### src/rtl/pixel_pkg.sv
// Shared types and constants for the pixel frame collector.
// No logic; state encoding and pixel width live here.
// Imported by the collector and its frame RAM.
package pixel_pkg;

  localparam int              PIX_W   = 8;
  localparam logic [PIX_W-1:0] PIX_MAX = 8'hFF;

  typedef enum logic {
    CAPTURE = 1'b0,
    DRAIN   = 1'b1
  } state_t;

endpackage

### src/rtl/frame_ram.sv
// Simple dual-port frame store: one write port, one synchronous read port.
// Latency: read data appears one cycle after rd_en; held while rd_en is low.
// Backpressure: none; the caller gates rd_en to stall the read data.
module frame_ram
  import pixel_pkg::*;
#(
  parameter int DEPTH = 256,
  parameter int AW    = $clog2(DEPTH)
) (
  input  logic             clk,
  input  logic             wr_en,
  input  logic [AW-1:0]    wr_addr,
  input  logic [PIX_W-1:0] wr_data,
  input  logic             rd_en,
  input  logic [AW-1:0]    rd_addr,
  output logic [PIX_W-1:0] rd_data
);

  logic [PIX_W-1:0] mem [DEPTH];

  // Write port: store a pixel when the collector accepts a beat.
  always_ff @(posedge clk) begin
    if (wr_en) begin
      mem[wr_addr] <= wr_data;
    end
  end

  // Read port: registered output that holds its value when not enabled.
  always_ff @(posedge clk) begin
    if (rd_en) begin
      rd_data <= mem[rd_addr];
    end
  end

endmodule

### src/rtl/pixel_frame_collector.sv
// Captures one raster frame into RAM with a running XOR, then replays it with raster flags.
// Latency: first output beat two cycles after the last input beat; one beat/cycle both ways.
// Backpressure: in_ready is high only while capturing; out_ready low freezes the output beat.
module pixel_frame_collector
  import pixel_pkg::*;
#(
  parameter int IMG_W = 16,
  parameter int IMG_H = 16
) (
  input  logic             clk,
  input  logic             rst,
  input  logic             frame_abort,
  input  logic             in_valid,
  input  logic [PIX_W-1:0] in_byte,
  output logic             in_ready,
  output logic             out_valid,
  output logic [PIX_W-1:0] out_byte,
  input  logic             out_ready,
  output logic             out_sof,
  output logic             out_sol,
  output logic             out_eol,
  output logic             out_eof,
  output logic             frame_done,
  output logic [PIX_W-1:0] frame_xor
);

  localparam int N  = IMG_W * IMG_H;
  localparam int AW = $clog2(N);
  localparam int XW = $clog2(IMG_W);
  localparam int YW = (IMG_H > 1) ? $clog2(IMG_H) : 1;

  localparam logic [XW-1:0] X_LAST = XW'(IMG_W - 1);
  localparam logic [YW-1:0] Y_LAST = YW'(IMG_H - 1);
  localparam logic [AW-1:0] A_LAST = AW'(N - 1);

  state_t           state;
  state_t           next_state;

  logic [XW-1:0]    x;
  logic [YW-1:0]    y;
  logic [AW-1:0]    wr_addr;
  logic [PIX_W-1:0] run_xor;

  logic [AW-1:0]    rd_ptr;
  logic [XW-1:0]    rd_x;
  logic             rd_last;   // final address already fetched this drain

  logic             in_beat;
  logic             last_in;
  logic             out_hs;
  logic             eof_hs;
  logic             fetch;

  // An abort in the same cycle as an input beat drops the beat entirely.
  assign in_beat = in_valid && (state == CAPTURE) && !frame_abort;
  assign last_in = in_beat && (x == X_LAST) && (y == Y_LAST);
  assign out_hs  = out_valid && out_ready;
  assign eof_hs  = out_hs && out_eof;
  // Read the next pixel whenever the output register is empty or being emptied.
  assign fetch   = (state == DRAIN) && !rd_last && (!out_valid || out_ready) && !frame_abort;

  // State register.
  always_ff @(posedge clk) begin
    if (rst) begin
      state <= CAPTURE;
    end else begin
      state <= next_state;
    end
  end

  // Next state: capture until the last pixel lands, drain until the eof beat leaves.
  always_comb begin
    next_state = state;
    if (frame_abort) begin
      next_state = CAPTURE;
    end else begin
      case (state)
        CAPTURE: if (last_in) next_state = DRAIN;
        DRAIN:   if (eof_hs)  next_state = CAPTURE;
        default: next_state = CAPTURE;
      endcase
    end
  end

  // State-decoded outputs: input is accepted only while capturing.
  always_comb begin
    in_ready = (state == CAPTURE);
  end

  // Capture counters and running checksum.
  always_ff @(posedge clk) begin
    if (rst || frame_abort) begin
      x       <= '0;
      y       <= '0;
      wr_addr <= '0;
      run_xor <= '0;
    end else if (in_beat) begin
      if (last_in) begin
        x       <= '0;
        y       <= '0;
        wr_addr <= '0;
        run_xor <= '0;
      end else begin
        run_xor <= run_xor ^ in_byte;
        wr_addr <= wr_addr + AW'(1);
        if (x == X_LAST) begin
          x <= '0;
          y <= y + YW'(1);
        end else begin
          x <= x + XW'(1);
        end
      end
    end
  end

  // Completion pulse and frame checksum; abort leaves the last checksum intact.
  always_ff @(posedge clk) begin
    if (rst) begin
      frame_done <= 1'b0;
      frame_xor  <= '0;
    end else begin
      frame_done <= last_in;
      if (last_in) begin
        frame_xor <= run_xor ^ in_byte;
      end
    end
  end

  // Read pointer and its column, walked in raster order during drain.
  always_ff @(posedge clk) begin
    if (rst || frame_abort || eof_hs) begin
      rd_ptr  <= '0;
      rd_x    <= '0;
      rd_last <= 1'b0;
    end else if (fetch) begin
      if (rd_ptr == A_LAST) begin
        rd_ptr  <= '0;
        rd_x    <= '0;
        rd_last <= 1'b1;
      end else begin
        rd_ptr <= rd_ptr + AW'(1);
        rd_x   <= (rd_x == X_LAST) ? '0 : rd_x + XW'(1);
      end
    end
  end

  // Output valid and flags, registered alongside the RAM read data.
  always_ff @(posedge clk) begin
    if (rst || frame_abort) begin
      out_valid <= 1'b0;
      out_sof   <= 1'b0;
      out_sol   <= 1'b0;
      out_eol   <= 1'b0;
      out_eof   <= 1'b0;
    end else if (fetch) begin
      out_valid <= 1'b1;
      out_sof   <= (rd_ptr == '0);
      out_sol   <= (rd_x == '0);
      out_eol   <= (rd_x == X_LAST);
      out_eof   <= (rd_ptr == A_LAST);
    end else if (out_hs) begin
      out_valid <= 1'b0;
    end
  end

  frame_ram #(
    .DEPTH (N)
  ) u_frame_ram (
    .clk     (clk),
    .wr_en   (in_beat),
    .wr_addr (wr_addr),
    .wr_data (in_byte),
    .rd_en   (fetch),
    .rd_addr (rd_ptr),
    .rd_data (out_byte)
  );

endmodule
### config.mk
export PLATFORM = ihp-sg13g2
export DESIGN_NAME = pixel_frame_collector
export DESIGN_NICKNAME = d
export VERILOG_FILES = /design/src/rtl/pixel_pkg.sv /design/src/rtl/frame_ram.sv /design/src/rtl/pixel_frame_collector.sv
export SDC_FILE = /design/constraint.sdc
export NUM_CORES = 2
export LEC_CHECK = 0
export BUFFER_PORTS_ARGS = -buffer_cell sg13g2_buf_2
export CORE_MARGIN = 20
export CORE_UTILIZATION = 45
export CTS_CLUSTER_SIZE = 8
export DETAILED_ROUTE_END_ITERATION = 8
export MAX_ROUTING_LAYER = Metal4
export PLACE_DENSITY = 0.74
export SLEW_MARGIN = 30
export SYNTH_ARGS = -nofsm -noshare
export SYNTH_HDL_FRONTEND = slang
export SYNTH_SLANG_ARGS = --single-unit
export TNS_END_PERCENT = 50
### constraint.sdc
create_clock -name clk -period 1.3 [get_ports clk]
set_input_delay 0.195 -clock clk [delete_from_list [all_inputs] [get_ports clk]]
set_output_delay 0.195 -clock clk [all_outputs]
set_load 0.005 [all_outputs]
==> metrics list <==
- The flow ran to the end, but the final reports show violations.
* Violated checks: max-fanout violations, negative setup slack
- Nets: 10600
* Xor and xnor fraction of the mapped netlist area: 0.213%
- The filler cells instantiated in the layout total ~19000.
- The synthesized design spends more area on one cell type than any other, namely sg13g2_dfrbpq_1.
- The worst setup path is captured at a flop.
* # clock sinks: 2108
- Library cells used by synthesis: between 40 and 50
- Endpoints failing hold: 0
- Die Height: between 600 and 700 um
- Largest family of logic cells by synthesized area: multiplexers
- In this run the worst hold path is classified as input port to flop.
- The first TritonRoute pass finished after 7 iterations.
- At the pin with the least slew margin, the transition time is between 400 and 500 ps.
- Fraction of synthesized area in multiplexers: a little under a third
- Setup repair after global routing could not meet its margin everywhere.
- The tree is rooted in a sg13g2_buf_16.
- Slew Limit Headroom: between 80% and 90%
* Flops & latches, synth: roughly 2100
* Most frequent cells in the layout: 2117 x sg13g2_mux2_1, 2108 x sg13g2_tiehi, 2098 x sg13g2_dfrbpq_1
- After layout, the minimum clock period comes to 2190 ps.
- Clock tree synthesis inserted a total of roughly 350 buffers.
- Post-synthesis area per instance: 27.2 sq um
- The first routing iteration left about 4000 violations.
* Critical path startpoint category: flop
- Wire length after detailed routing: between 400000 and 500000 um
- Die extent in x: about 680 um
- IR analysis of the VDD net gives a maximum drop of between 20000 and 30000 uV.
* Routed via count: 65600
- Power Dens Cells: between 600 and 700 nW/um^2
- The critical path is of the flop to flop type.
- Total area of sequential cells: slightly above 100000 sq um
* Setup slack of the critical path after layout: -891 ps
- No sink is reached through more buffers than the 4 on the longest clock path.
- Max-cap violations: 0
* Number of pins exceeding their max-slew limit in the final report: 0
- Ratio of cells with drive above 1 in the final layout: between 10% and 20%
* GP Congestion: slightly above 0.6
- Power comes to roughly 150 mW.
* Global routing usage summed across all routing layers: 15.3%
* Clock tree from TritonCTS: done
- The via count of the first global-routing pass is 69500.
- Worst-path fanout max: 8
- For this run, the number of Yosys warnings is 1.
* Clk slew on worst S/H paths: approximately 20 ps
- The most used flip-flop cell after synthesis is sg13g2_dfrbpq_1.
- From synthesis to final layout, the design area changed by 27.3%.
- Entering global routing, the biggest net connects 17 pins.
- Global-route wire length before repair: 591000 um
- At the later pin of the worst-skew pair, clock insertion delay measures 480 ps.
* Clock H-tree levels: 6
* Post-synthesis instance area: ~180000 sq um
- Summing the areas of all and, or, nand and nor instances in the mapped netlist gives between 3 and 4% of the synthesized area.
* Buffers & Inverters on Critical Path: 4
* Core Util, Final: between 50% and 60%
* Critical-path cell list: buf_2, buf_8, buf_2, buf_4, mux4_1, mux2_1, o21ai_1, a21oi_1, a221oi_1, a221oi_1
* Share of the synthesized area in the top cell type: between 50% and 60%
- Portion of the post-synthesis area used by sequential elements: between 50% and 60%
- Ranking of synthesized cells by area: sg13g2_dfrbpq_1 56%, sg13g2_mux2_1 21%, sg13g2_mux4_1 10%, sg13g2_buf_8 2.3%, sg13g2_buf_4 2.2%
- The initial antenna violation count came to 5.
- Die area: ~460000 sq um
- Core Region: between 400000 and 500000 sq um
- Count of port buffers added during placement: 35
- Area of the multi-input gates: between 60000 and 70000 sq um
* Synthesized-area fraction occupied by ao, oa, aoi and oai cells: under 10%
- Fmax achieved: 456 MHz
- Dividing the detail-routed wire length by the instance count gives 38.7 um.
* Period utilisation layout: 169%
* Static power due to leakage: 12700 nW
- Hold timing on the final database bottoms out at a slack of 208 ps.
- Cell count after synthesis: about 6700
- 36 I/O pins were placed.
- Max-fanout violation count: 1
- At the worst endpoint, the arrival time is about 2500 ps.
- Diode insertion count for antenna repair: 0
- Leading cell type in the layout, fill and taps excluded: sg13g2_mux2_1
* HPWL after detailed placement: around 310000 um
- Setup violations remaining at the end of the flow were counted as between 2000 and 2500.
- Data on the critical path is required at its endpoint by 1620 ps.
- Routed vias/inst: 6.16
* Clock tree skew after final layout: between 20 and 30 ps
- DRT antenna net count: 0
- Number of cell rows: 168
- The flow inserted 0 tap cells.
- For this run, the slowest stage of the critical path takes 420 ps.
- Total global routing overflow: 0
* Family with the most delay on the worst path: compound AO/OA/AOI/OAI gates
- The slowest stage of the critical path belongs to the cell sg13g2_a221oi_1.
- Initial Utilization: about 45%
- Drc violations: 0
-- worst reg2reg max path, delay by kind of cell (launching register included) --
family          cells  stage delay (ps)
compound gates      4              940
buf+inv             4              540
mux                 2              350
flops               1              250
-- registers in the layout, summed over array words and instances, names as in the netlist --
name,cells
frame_done,1
frame_xor,8
out_eof,1
out_eol,1
out_sof,1
out_sol,1
out_valid,1
rd_last,1
rd_ptr,8
rd_x,4
run_xor,8
state,1
u_frame_ram.mem,2048
u_frame_ram.rd_data,8
wr_addr,8
x,4
y,4
-- synth_stat cells, types with 18 or more instances --
master / n
sg13g2_a21oi_1: 50
sg13g2_a221oi_1: 75
sg13g2_a22oi_1: 65
sg13g2_and2_1: 25
sg13g2_buf_1: 262
sg13g2_buf_16: 18
sg13g2_buf_2: 91
sg13g2_buf_4: 277
sg13g2_buf_8: 178
sg13g2_dfrbpq_1: 2108
sg13g2_mux2_1: 2120
sg13g2_mux4_1: 503
sg13g2_nand2_1: 131
sg13g2_nand2b_1: 128
sg13g2_nand3_1: 47
sg13g2_nor2_1: 289
sg13g2_nor2b_1: 38
sg13g2_nor3_1: 37
sg13g2_o21ai_1: 151
sg13g2_or2_1: 22
-- worst paths after layout --
kind                                            to  slack (ps)              startpoint  cells after the start
setup reg to reg  u_frame_ram.rd_data[4]$_DFFE_PP_        -890  rd_ptr[1]$_SDFFE_PP0P_                     10
hold / removal                   y[0]$_SDFFE_PP0P_         210                in_valid                      6
setup / recovery  u_frame_ram.rd_data[4]$_DFFE_PP_        -890  rd_ptr[1]$_SDFFE_PP0P_                     10
hold reg to reg               out_sol$_SDFFE_PP0P_         300    out_sol$_SDFFE_PP0P_                      2
-- area by class of cell --
cell class	count	area share, %
Clock inverter	1	0.00466
Clock buffer	369	7.16
Timing Repair Buffer	2253	12.4
Sequential cell	2108	44.2
Tie cell	2108	6.54
Multi-Input combinational cell	3794	29.7
Inverter	19	0.0512
-- power by group --
group,internal (mW),switching [mW]
Clock,41.3,20.7
Combinational,1.04,2.02
Sequential,88.5,0.220
-- layer usage --
layer | track usage (%) | wire, um | vias up
Metal4 | 0.524 | 15700 | 0
Metal3 | 17.8 | 180000 | 1650
Metal5 | - | 0 | -
Metal2 | 27.0 | 217000 | 31500
Metal1 | - | - | 32500
-- through the flow --
step / instance area [sq um] / worst slack [ps] / std cells / setup TNS, ps
6_report: 234000 / -891 / 10700 / -131230
4_1_cts: 232000 / -978 / 10600 / -297990
3_3_place_gp: 213000 / -1090 / 10200 / -418030
2_1_floorplan: 199000 / -46.7 / 8855 / -270
5_1_grt: 234000 / -958 / 10700 / -355600
3_5_place_dp: 213000 / -1290 / 10200 / -478040
-- kinds of logic after synthesis --
group | Yosys count
and+or+nand+nor | 794
other | 1
buffers and inverters | 845
AOI/OAI and AO/OA | 350
xor gates and xnor gates | 27
DFF | 2108
muxes | 2623
-- repair_timing --
item / in CTS / in global routing
endpoints found under the setup margin: 2095 / 2097
pin swaps: 58 / 74
gates resized for setup: 269 / 218
setup buffers: 45 / 71
hold buffers: 8 / 1
endpoints found under the hold margin: 33 / 1
Note: power is estimated with default switching activity, not from simulation.
